[src/rtl/led_arbiter_pkg.sv]
// Shared constants, FSM encoding and round-robin pick helper for led_arbiter.
package led_arbiter_pkg;

    localparam int NUM_REQ = 4;
    localparam int CNT_W   = 8;
    localparam int IDX_W   = 2;
    localparam int GAP_W   = 4;

    typedef enum logic [1:0] {
        ST_IDLE  = 2'd0,
        ST_GRANT = 2'd1,
        ST_GAP   = 2'd2
    } state_e;

    // First set bit at or after last+1, wrapping; the entry at last itself is checked last.
    function automatic logic [IDX_W-1:0] rr_pick(input logic [NUM_REQ-1:0] req,
                                                 input logic [IDX_W-1:0]   last);
        logic [IDX_W-1:0] idx;
        rr_pick = last;
        for (int i = NUM_REQ; i >= 1; i--) begin
            idx = last + IDX_W'(i);
            if (req[idx]) rr_pick = idx;
        end
    endfunction

endpackage

[src/rtl/led_arbiter_sync2.sv]
// Two-flop synchronizer with asynchronous active-low clear, one per request line.
module sync2 (
    input  logic clk,
    input  logic rst_n,
    input  logic d_i,
    output logic q_o
);

    logic meta_q;
    logic sync_q;

    always_ff @(posedge clk or negedge rst_n) begin
        if (!rst_n) begin
            meta_q <= 1'b0;
            sync_q <= 1'b0;
        end else begin
            meta_q <= d_i;
            sync_q <= meta_q;
        end
    end

    assign q_o = sync_q;

endmodule

[src/rtl/led_arbiter.sv]
// Round-robin LED arbiter with minimum hold and inter-grant gap.
// Optional preemption of long grants when LED_ARBITER_TIMEOUT_EN is defined.
module led_arbiter
    import led_arbiter_pkg::*;
#(
    parameter int HOLD_MIN   = 4,
    parameter int HOLD_MAX   = 16,
    parameter int GAP_CYCLES = 2
) (
    input  logic         clk,
    input  logic         rst_n,
    input  logic [3:0]   req,
    output logic [3:0]   grant,
    output logic         busy,
    output logic [1:0]   owner
);

    if (HOLD_MIN < 1 || HOLD_MIN > HOLD_MAX || HOLD_MAX > 255 ||
        GAP_CYCLES < 1 || GAP_CYCLES > 15) begin : g_bad_params
        $error("led_arbiter: illegal HOLD_MIN/HOLD_MAX/GAP_CYCLES");
    end

    logic [NUM_REQ-1:0] req_s;

    for (genvar g = 0; g < NUM_REQ; g++) begin : g_sync
        sync2 u_sync (
            .clk   (clk),
            .rst_n (rst_n),
            .d_i   (req[g]),
            .q_o   (req_s[g])
        );
    end

    state_e             state_q;
    logic [NUM_REQ-1:0] grant_q;
    logic               busy_q;
    logic [IDX_W-1:0]   owner_q;
    logic [IDX_W-1:0]   last_q;
    logic [CNT_W-1:0]   cnt_q;
    logic [GAP_W-1:0]   gap_q;

    logic [IDX_W-1:0]   pick_d;
    logic               hold_done_d;
    logic               preempt_d;
    logic               release_d;

    assign pick_d      = rr_pick(req_s, last_q);
    assign hold_done_d = (cnt_q >= CNT_W'(HOLD_MIN - 1));

`ifdef LED_ARBITER_TIMEOUT_EN
    assign preempt_d = (cnt_q == CNT_W'(HOLD_MAX - 1)) &&
                       (|(req_s & ~(NUM_REQ'(1) << owner_q)));
`else
    assign preempt_d = 1'b0;
`endif

    assign release_d = (~req_s[owner_q] && hold_done_d) || preempt_d;

    // The IDLE cycle itself is the last zero cycle of the gap, so GAP lasts GAP_CYCLES-1.
    always_ff @(posedge clk or negedge rst_n) begin
        if (!rst_n) begin
            state_q <= ST_IDLE;
            grant_q <= '0;
            busy_q  <= 1'b0;
            owner_q <= '0;
            last_q  <= IDX_W'(NUM_REQ - 1);
            cnt_q   <= '0;
            gap_q   <= '0;
        end else begin
            case (state_q)
                ST_IDLE: begin
                    if (|req_s) begin
                        grant_q <= NUM_REQ'(1) << pick_d;
                        busy_q  <= 1'b1;
                        owner_q <= pick_d;
                        last_q  <= pick_d;
                        cnt_q   <= '0;
                        state_q <= ST_GRANT;
                    end
                end
                ST_GRANT: begin
                    if (release_d) begin
                        grant_q <= '0;
                        busy_q  <= 1'b0;
                        gap_q   <= '0;
                        state_q <= (GAP_CYCLES == 1) ? ST_IDLE : ST_GAP;
                    end else if (cnt_q != '1) begin
                        cnt_q <= cnt_q + CNT_W'(1);
                    end
                end
                ST_GAP: begin
                    if (gap_q == GAP_W'(GAP_CYCLES - 2)) begin
                        state_q <= ST_IDLE;
                    end else begin
                        gap_q <= gap_q + GAP_W'(1);
                    end
                end
                default: begin
                    grant_q <= '0;
                    busy_q  <= 1'b0;
                    state_q <= ST_IDLE;
                end
            endcase
        end
    end

    assign grant = grant_q;
    assign busy  = busy_q;
    assign owner = owner_q;

endmodule

[config.mk]
export PLATFORM = asap7
export DESIGN_NAME = led_arbiter
export DESIGN_NICKNAME = d
export VERILOG_FILES = /design/src/rtl/led_arbiter_pkg.sv /design/src/rtl/led_arbiter_sync2.sv /design/src/rtl/led_arbiter.sv
export SDC_FILE = /design/constraint.sdc
export NUM_CORES = 1
export LEC_CHECK = 0
export BUFFER_PORTS_ARGS = -buffer_cell BUFx2_ASAP7_75t_R
export CORE_ASPECT_RATIO = 1.5
export CORE_MARGIN = 1
export CORE_UTILIZATION = 45
export CORNER = TC
export DETAILED_ROUTE_END_ITERATION = 6
export PLACE_DENSITY = 0.67
export SLEW_MARGIN = 20
export SYNTH_ARGS = -nofsm -noshare
export SYNTH_HDL_FRONTEND = slang
export SYNTH_SLANG_ARGS = --single-unit
[constraint.sdc]
# times in ps, capacitances in fF
create_clock -name clk -period 230 [get_ports clk]
set_input_delay 23 -clock clk [delete_from_list [all_inputs] [get_ports clk]]
set_output_delay 23 -clock clk [all_outputs]
set_load 10 [all_outputs]
==> flow_summary_export.csv, run 1 <==
group,metric,value,unit
setup_path,cp_max_fo,6,
synthesis,synth.most_common_cell,"DFFASRHQNx1",
placement,globalplace.congestion,0.516,
synthesis,syn-cell-area,23.0,um2
placement,dpl.hpwl,323,um
synthesis,yosysSeqAreaShare,51.1,%
route,wl,430,um
synthesis,synthSimpleGateAreaFrac,21.4,%
global_routing,track_usage,6.73,%
placement,dp_slack,-39.7,ps
sta,finalSetupViolCount,18,
floorplanning,core,49.9,um2
global_routing,grt_pass1_wl,708,um
synthesis,syn_inst,157,
synthesis,synth_ff_type,"DFFASRHQNx1",
pwr,finalPower,0.789,mW
placement,numPortBuffers,12,
clock_tree,cts_buffers,5,
sta,fin_setup_tns,-363,ps
sta,clock.fmax,3.78,GHz
setup_path,ff2ff_path_depth,5,
final_layout,diodes,0,
hold_path,worst_hold_path_type,"in -> async",
status,status,"finished with violations",
route,antenna_left,0,
clock_tree,path_clk_slew,31,ps
clock_tree,h-tree-depth,2,
setup_path,critical_path_required,262,ps
sta,period_minus_slack,264,ps
synthesis,synth_xor_area_share,0.698,%
setup_path,cp.arrival,297,ps
synthesis,synth_cell_types,32,
global_routing,grt_max_degree,32,
pwr,ir_worst_vdd,12.7,mV
sta,final_max_slew_viol_count,0,
placement,dpl_cell_area,29.3,um2
status,violations,"negative setup slack",
setup_path,cp-start-kind,"flop",
floorplanning,ios,13,
sta,worst_clock_skew,4.65,ps
synthesis,synth-compound-area-share,19.1,%
synthesis,synth_top_area_share,51.1,%
final_layout,final_core_util,64.9,%
pwr,p_leak,24.0,nW
floorplanning,fp.dieH,10.8,um
sta,finalCritPeriodShare,115,%
synthesis,synthTopCellsByArea,"DFFASRHQNx1, INVx1, AO21x1, AND2x2, AND3x1",
sta,finalHoldViolations,0,
sta,fin_ws,-34.5,ps
setup_path,end_kind,"flop",
final_layout,final_cell_area,32.4,um2
clock_tree,cts_sinks,31,
floorplanning,die_w,7.84,um
route,vias,1719,
route,firstDrtPassIters,2,
synthesis,ys_warn_count,1,
floorplanning,rows,32,
sta,maxSlewHeadroom,56.9,%
final_layout,drive_above_1_share,42.1,%
sta,worst_slew_pin_slew,138,ps
route,drc,0,
final_layout,fillCellCount,256,
route,viasPerCell,5.41,
route,wire_per_inst,1.35,um
synthesis,async_flop_share,100,%
synthesis,syn_avg_cell_area,0.146,um2
synthesis,synth_comb_area_leader,"simple AND/OR/NAND/NOR gates",
clock_tree,cts_tree,"done",
setup_path,path_class,"reg -> reg",
route,drt-initial-drc-count,53,
synthesis,synth_fa_ha_area_share,0,%
global_routing,grt_pass1_vias,1667,
floorplanning,start_util,46.1,%
clock_tree,cts-root-buf,"BUFx2",
clock_tree,clockBufferDepth,2,
floorplanning,dieArea,84.3,um2
synthesis,synthTopCellsByCount,"DFFASRHQNx1, INVx1, AO21x1",
job,drv_cap,0,
final_layout,nets,259,
sta,rsz0062_at_grt,"yes",
clock_tree,clk_latency,51,ps
final_layout,synthToLayoutAreaGrowth,40.9,%
pwr,p_per_area,24300,mW/mm2
synthesis,ys_ff_latch,31,
synthesis,synth_top_area_cell,"DFFASRHQNx1",
global_routing,grt-ovfl-total,0,
-- cells in the final DEF (no fill, tap or decap), drive strengths merged, types with 7 or more instances in the layout --
cell type	instances
AO21	14
AND4	9
INV	30
AND2	7
AND3	7
NAND2	7
NOR2	7
TIEHI	31
BUF	70
DFFASRHQN	31
-- per-layer routing --
| layer | vias to the layer above | GRT usage (%) | wire length [um] |
|---|---|---|---|
| M1 | 700 | - | - |
| M2 | 954 | 12.2 | 143 |
| M3 | 55 | 15.9 | 253 |
| M4 | 10 | 2.18 | 23 |
| M5 | 0 | 2.04 | 10 |
| M6 | 0 | 0 | 0 |
| M7 | - | 0 | 0 |
-- final cells by class --
cell class	count	area, um2	area share, %
inverters	29	1.33	4.10
tie cells	31	1.36	4.19
repair buffers	63	5.26	16.2
well taps	64	1.87	5.76
clock inverters	1	0.0729	0.225
multi-input cells	92	10.0	30.9
flip-flops and latches	31	11.8	36.3
clock buffers	7	0.744	2.30
-- worst max-delay path, cell delays in order (launching register included) --
cell and delay (ps):
DFFASRHQNx1 69, BUFx3 25, OR4x1 38, OR4x2 55
AOI21x1 23, AO221x1 34
-- logic make-up after synthesis --
logic type / after synthesis
and+or+nand+nor: 52
AOI/OAI and AO/OA: 38
buffers and inverters: 34
DFF: 31
xor gates and xnor gates: 1
other: 1
-- through the flow --
stage,hold slack (ps),instances
2_1_floorplan,-3.67,187
3_3_place_gp,28.6,287
3_5_place_dp,28.5,287
4_1_cts,0.552,312
5_1_grt,7.46,318
6_report,2.79,318
-- timing repair --
item	in CTS	in global routing
hold endpoints to repair	33	4
hold buffers	9	4
gates cloned	1	0
gates resized for setup	2	4
setup buffers	7	2
setup endpoints to repair	18	21
pin swaps	20	6
-- state kept, by name, indices dropped and copies added, names as in the netlist --
name                  flops
owner                     2
state_q                   2
gap_q                     4
g_sync.u_sync.meta_q      4
g_sync.u_sync.q_o         4
busy                      1
last_q                    2
cnt_q                     8
grant                     4
-- final timing paths --
path | endpoint | slack [ps] | startpoint
worst max-delay path | cnt_q[3]$_DFFE_PN0P_ | -34 | cnt_q[1]$_DFFE_PN0P_
worst min-delay path | cnt_q[2]$_DFFE_PN0P_ | 3 | rst_n
worst max register to register | cnt_q[3]$_DFFE_PN0P_ | -34 | cnt_q[1]$_DFFE_PN0P_
worst min register to register | g_sync[0].u_sync.q_o$_DFF_PN0_ | 44 | g_sync[0].u_sync.meta_q$_DFF_PN0_
max in group asynchronous | last_q[1]$_DFFE_PN1P_ | 155 | rst_n
min in group clk | g_sync[2].u_sync.meta_q$_DFF_PN0_ | 19 | req[2]
-- power by group --
part / switching, mW / leakage, nW / internal [mW]
clock network: 0.0555 / 0.964 / 0.0565
registers: 0.0312 / 5.02 / 0.174
logic: 0.244 / 18.0 / 0.227
Power figures use the tool's default switching activity.
==> run 2: changes to the inputs <==
==> constraint.sdc (replaced) <==
# times in ps, capacitances in fF
create_clock -name clk -period 230 [get_ports clk]
set_input_delay 0 -clock clk [delete_from_list [all_inputs] [get_ports clk]]
set_output_delay 0 -clock clk [all_outputs]
set_load 10 [all_outputs]
==> run 2 against run 1 <==
  * Sequential share of layout area fell by 0.21 points
  * Flip-flop and latch count stayed put
  * The run still ends with negative setup slack unresolved
  * Largest cell class unchanged
  * Routed wire length up 2.6%
  * Critical path depth did not move
==> flow_summary_export.csv, run 2 (synthesized netlist as in run 1, its figures left out) <==
group,metric,value,unit
status,status,"finished with violations",
status,violations,"negative setup slack",
sta,fin_setup_tns,-279,ps
clock_tree,clockBufferDepth,2,
setup_path,r2r_slack,-28,ps
final_layout,final_cells,324,
pwr,finalPower,0.756,mW
global_routing,m4_usage,2.24,%
job,drv_cap,0,
final_layout,max_flop_register,"cnt_q",
sta,rsz0062_at_grt,"yes",
hold_path,worst_hold_path_type,"in -> async",
sta,worst_slew_pin_slew,66.4,ps
setup_path,crit_start,"cnt_q[5]$_DFFE_PN0P_",
placement,dpl.cell_count,286,
clock_tree,h-tree-depth,2,
floorplanning,start_util,46.1,%
setup_path,path_class,"reg -> reg",
final_layout,fillCellCount,249,
clock_tree,path_clk_slew,33,ps
clock_tree,cts_sinks,31,
final_layout,largest_register_ffs,8,
clock_tree,cts_tree,"done",
route,wl,441,um
route,wire_per_inst,1.36,um
final_layout,drive_above_1_share,42.7,%
sta,period_minus_slack,258,ps
final_layout,nets,265,
sta,finalCritPeriodShare,112,%
route,vias,1796,
floorplanning,dieArea,84.3,um2
setup_path,critical_path_required,263,ps
sta,final_max_slew_viol_count,0,
floorplanning,core,49.9,um2
clock_tree,cts-root-buf,"BUFx2",
floorplanning,fp.dieH,10.8,um
setup_path,crit_slowest_cell,"DFFASRHQNx1",
global_routing,busiest_layer,"M3",
global_routing,grt_pass1_vias,1817,
final_layout,multi_input_area,9.89,um2
global_routing,grt_pass1_wl,755,um
global_routing,grt_max_degree,18,
clock_tree,clk_latency,52,ps
setup_path,cp.arrival,291,ps
sta,worst_clock_skew,6.01,ps
final_layout,diodes,0,
floorplanning,die_w,7.84,um
setup_path,ff2ff_path_depth,5,
setup_path,r2r_end,"cnt_q[4]$_DFFE_PN0P_",
pwr,p_per_area,23200,mW/mm2
sta,fin_ws,-28.2,ps
global_routing,grt_use_m3,16.8,%
setup_path,endpoint,"cnt_q[4]$_DFFE_PN0P_",
sta,maxSlewHeadroom,79.2,%
sta,finalHoldViolations,0,
route,drc,0,
floorplanning,rows,32,
global_routing,grt-ovfl-total,0,
setup_path,end_kind,"flop",
route,viasPerCell,5.54,
setup_path,cp_max_fo,7,
final_layout,final_cell_mix,"BUFx2, BUFx3, DFFASRHQNx1, TIEHIx1, INVx1",
route,drt-initial-drc-count,71,
placement,globalplace.congestion,0.525,
global_routing,grt_util_m2,12.9,%
global_routing,track_usage,7.11,%
floorplanning,ios,13,
pwr,p_leak,24.3,nW
setup_path,path_cells,"AND4x1 -> AND4x2 -> OA31x2 -> AND5x1 -> AO221x1",
final_layout,synthToLayoutAreaGrowth,41.7,%
sta,finalSetupViolCount,18,
setup_path,cp-start-kind,"flop",
setup_path,rr_startpoint,"cnt_q[5]$_DFFE_PN0P_",
placement,dpl.hpwl,326,um
sta,clock.fmax,3.87,GHz
placement,numPortBuffers,12,
route,antenna_left,0,
final_layout,regArea,11.8,um2
setup_path,cp_slowest_stage_delay,65,ps
pwr,ir_worst_vdd,11.4,mV
route,firstDrtPassIters,2,
clock_tree,cts_buffers,5,
## run 2: worst min path at each step
stage	start	to	slack, ps	cells after the start
2_1_floorplan	rst_n	last_q[0]$_DFFE_PN1P_	-27	0
3_3_place_gp	req[3]	g_sync[3].u_sync.meta_q$_DFF_PN0_	6	1
3_5_place_dp	req[2]	g_sync[2].u_sync.meta_q$_DFF_PN0_	6	1
4_1_cts	rst_n	gap_q[0]$_DFFE_PN0P_	10	5
5_1_grt	req[3]	g_sync[3].u_sync.meta_q$_DFF_PN0_	8	5
6_report	rst_n	gap_q[0]$_DFFE_PN0P_	9	5
## run 2: layout make-up
cell class / instances / share of cell area [%]
clock buffer: 7 / 2.28
clock inverter: 1 / 0.224
inverter: 29 / 4.12
multi-input combinational: 92 / 30.3
sequential: 31 / 36.1
tap: 64 / 5.73
tie: 31 / 4.16
timing repair buffer: 69 / 17.1
## run 2: power by group
group / switching (mW) / internal (mW)
registers: 0.0321 / 0.174
clock network: 0.0564 / 0.0564
logic: 0.235 / 0.203
total: 0.323 / 0.433
## run 2: metrics by stage
step	util (%)	hold slack, ps	setup slack (ps)	area, um2
global route	65.3	8.27	-32.7	32.6
floorplan	-	-26.7	-36.4	24.5
detailed placement	58.5	5.51	-43.7	29.2
finish	65.3	8.55	-28.2	32.6
global placement	58.5	5.61	-41.5	29.2
CTS	64.9	10.0	-27.7	32.4
## run 2: timing repair
action | 4_1_cts | 5_1_grt
resized for setup | 3 | 1
setup buffers | 7 | 2
hold buffers | 20 | 0
hold endpoints to repair | 35 | 0
endpoints found under the setup margin | 19 | 21
gates cloned | 1 | 0
pin swaps | 18 | 11
## run 2: critical path: cells and delay by family, from the launching register on
kind / cells / cell delay [ps]
AND/OR/NAND/NOR: 3 / 114
flip-flops: 1 / 65
AO/OA/AOI/OAI: 2 / 61
## run 2: metal layers
metal	wire length, um	vias up	part of all wire [%]
M7	0	-	0
M6	0	0	0
M5	9	0	2.0
M4	26	13	5.9
M3	258	71	59
M2	146	1000	33
M1	-	712	-
==> run 3: changes to the inputs <==
SETUP_SLACK_MARGIN = 5.0   (was not set)
==> run 3 against run 2 <==
  * The run still ends with negative setup slack unresolved
  * Die area stayed put
  * Largest cell class unchanged
  * Highest routed layer unchanged
  * Design area is 1.3% higher
  * Flip-flop and latch count stayed put
  * Combinational power is 8.9% higher
  * Sequential share of layout area is 0.45 points lower
  * Clock-buffer cell count stayed put
  * Register-to-register slack worse by 4 ps
  * Cell count stayed put
==> flow_summary_export.csv, run 3 (synthesized netlist as in run 1, its figures left out) <==
group,metric,value,unit
global_routing,grt_pass1_wl,768,um
setup_path,path_buf_inv,1,
hold_path,worst_hold_path_type,"in -> async",
final_layout,final_cell_mix,"BUFx2, BUFx3, DFFASRHQNx1, TIEHIx1, INVx1",
setup_path,path_class,"reg -> reg",
floorplanning,ios,13,
final_layout,nets,265,
route,firstDrtPassIters,2,
status,violations,"negative setup slack",
route,wire_per_inst,1.43,um
sta,period_minus_slack,262,ps
sta,finalCritPeriodShare,114,%
clock_tree,h-tree-depth,2,
placement,numPortBuffers,12,
global_routing,grt_pass1_vias,1762,
setup_path,cp_slowest_stage_delay,68,ps
global_routing,grt-ovfl-total,0,
pwr,p_int,0.459,mW
route,antenna_left,0,
placement,dpl.cell_count,287,
clock_tree,cts_sinks,31,
floorplanning,core,49.9,um2
pwr,swShare,42.0,%
floorplanning,fp.dieH,10.8,um
route,route.m3.wl,280,um
clock_tree,cts_tree,"done",
setup_path,critical_path_required,266,ps
pwr,p_per_area,24000,mW/mm2
setup_path,path_cells,"BUFx3 -> OR4x1 -> OR4x2 -> AOI21x1 -> AO221x2",
floorplanning,start_util,46.1,%
floorplanning,rows,32,
route,drt-initial-drc-count,28,
sta,rsz0062_at_grt,"yes",
final_layout,final_cells,324,
final_layout,largest_register_ffs,8,
final_layout,synthToLayoutAreaGrowth,43.5,%
pwr,ir_worst_vdd,11.7,mV
pwr,p_leak,24.7,nW
setup_path,cp-start-kind,"flop",
clock_tree,cts-root-buf,"BUFx2",
clock_tree,cts_buffers,5,
route,drc,0,
pwr,seqPwrFrac,25.6,%
route,wl_m4,25,um
pwr,p_comb_share,60.3,%
floorplanning,dieArea,84.3,um2
sta,final_max_slew_viol_count,0,
sta,timing.hold.ws,11.1,ps
clock_tree,path_clk_slew,32,ps
clock_tree,clockBufferDepth,2,
status,status,"finished with violations",
setup_path,end_kind,"flop",
final_layout,drive_above_1_share,43.5,%
sta,worst_slew_pin_slew,68.2,ps
final_layout,final_common_cell,"BUFx2",
sta,worst_clock_skew,5.41,ps
setup_path,crit_slowest_cell,"DFFASRHQNx1",
setup_path,crit_family,"simple AND/OR/NAND/NOR gates",
sta,maxSlewHeadroom,78.7,%
setup_path,cp_max_fo,5,
route,vias,1794,
placement,dpl.hpwl,329,um
pwr,switching_power,0.333,mW
route,wl,464,um
final_layout,diodes,0,
sta,fin_setup_tns,-329,ps
pwr,power.share.clock,14.1,%
route,m2Wirelength,146,um
route,viasPerCell,5.54,
sta,finalSetupViolCount,17,
pwr,finalPower,0.791,mW
sta,finalHoldViolations,0,
final_layout,max_flop_register,"cnt_q",
global_routing,track_usage,7.35,%
global_routing,grt_max_degree,19,
sta,fin_ws,-31.9,ps
setup_path,cp.arrival,298,ps
job,drv_cap,0,
placement,globalplace.congestion,0.529,
sta,clock.fmax,3.82,GHz
clock_tree,clk_latency,51,ps
floorplanning,die_w,7.84,um
run 3: power by group through the flow:
stage	clock (mW)	sequential [mW]	combinational [mW]
after global routing	0.116	0.205	0.496
final	0.111	0.203	0.477
after floorplan	0	0.210	0.317
after CTS	0.113	0.203	0.463
after global placement	0	0.207	0.405
after detailed placement	0	0.208	0.410
run 3: final cells by class:
| type | instances | area [um2] |
|---|---|---|
| clock buffers | 7 | 0.744 |
| clock inverters | 1 | 0.0729 |
| fillers | 231 | 16.9 |
| inverters | 29 | 1.34 |
| multi-input cells | 92 | 10.0 |
| flip-flops and latches | 31 | 11.8 |
| well taps | 64 | 1.87 |
| tie cells | 31 | 1.36 |
| repair buffers | 69 | 5.86 |
run 3: path summary, 6_finish.rpt:
kind	from	endpoint	slack (ps)	depth (start not counted)
min in group clk	req[3]	g_sync[3].u_sync.meta_q$_DFF_PN0_	13	5
worst max register to register	cnt_q[1]$_DFFE_PN0P_	cnt_q[1]$_DFFE_PN0P_	-32	5
max in group asynchronous	rst_n	last_q[1]$_DFFE_PN1P_	167	5
worst max-delay path	cnt_q[1]$_DFFE_PN0P_	cnt_q[1]$_DFFE_PN0P_	-32	5
worst min-delay path	rst_n	grant[3]$_DFFE_PN0P_	11	5
worst min register to register	g_sync[1].u_sync.meta_q$_DFF_PN0_	g_sync[1].u_sync.q_o$_DFF_PN0_	41	1
run 3: routing by layer:
| layer | part of all wire (%) | track usage (%) | vias up |
|---|---|---|---|
| M7 | 0 | 0 | - |
| M4 | 5.4 | 1.83 | 11 |
| M5 | 2.4 | 2.19 | 0 |
| M6 | 0 | 0 | 0 |
| M2 | 31 | 12.7 | 1003 |
| M1 | - | - | 712 |
| M3 | 60 | 18.3 | 68 |
run 3: worst reg2reg max path, delay by kind of cell, from the launching register on:
family                 cells  stage delay, ps
and+or+nand+nor            2              94
DFF                        1              68
AOI/OAI and AO/OA          2              60
buffers and inverters      1              26
run 3: repair_timing:
item	4_1_cts	5_1_grt
endpoints found under the hold margin	17	0
endpoints found under the setup margin	20	22
gates cloned	1	0
gates resized for setup	6	5
pin swaps	16	7
hold buffers	20	0
setup buffers	7	1
run 3: metrics by stage:
step	worst slack [ps]	instance area, um2	utilization (%)
2_1_floorplan	-36.4	24.5	-
3_5_place_dp	-45.3	29.3	58.7
4_1_cts	-30.2	32.7	65.4
3_3_place_gp	-41.4	29.3	58.7
5_1_grt	-38.2	33.0	66.1
6_report	-31.9	33.0	66.1
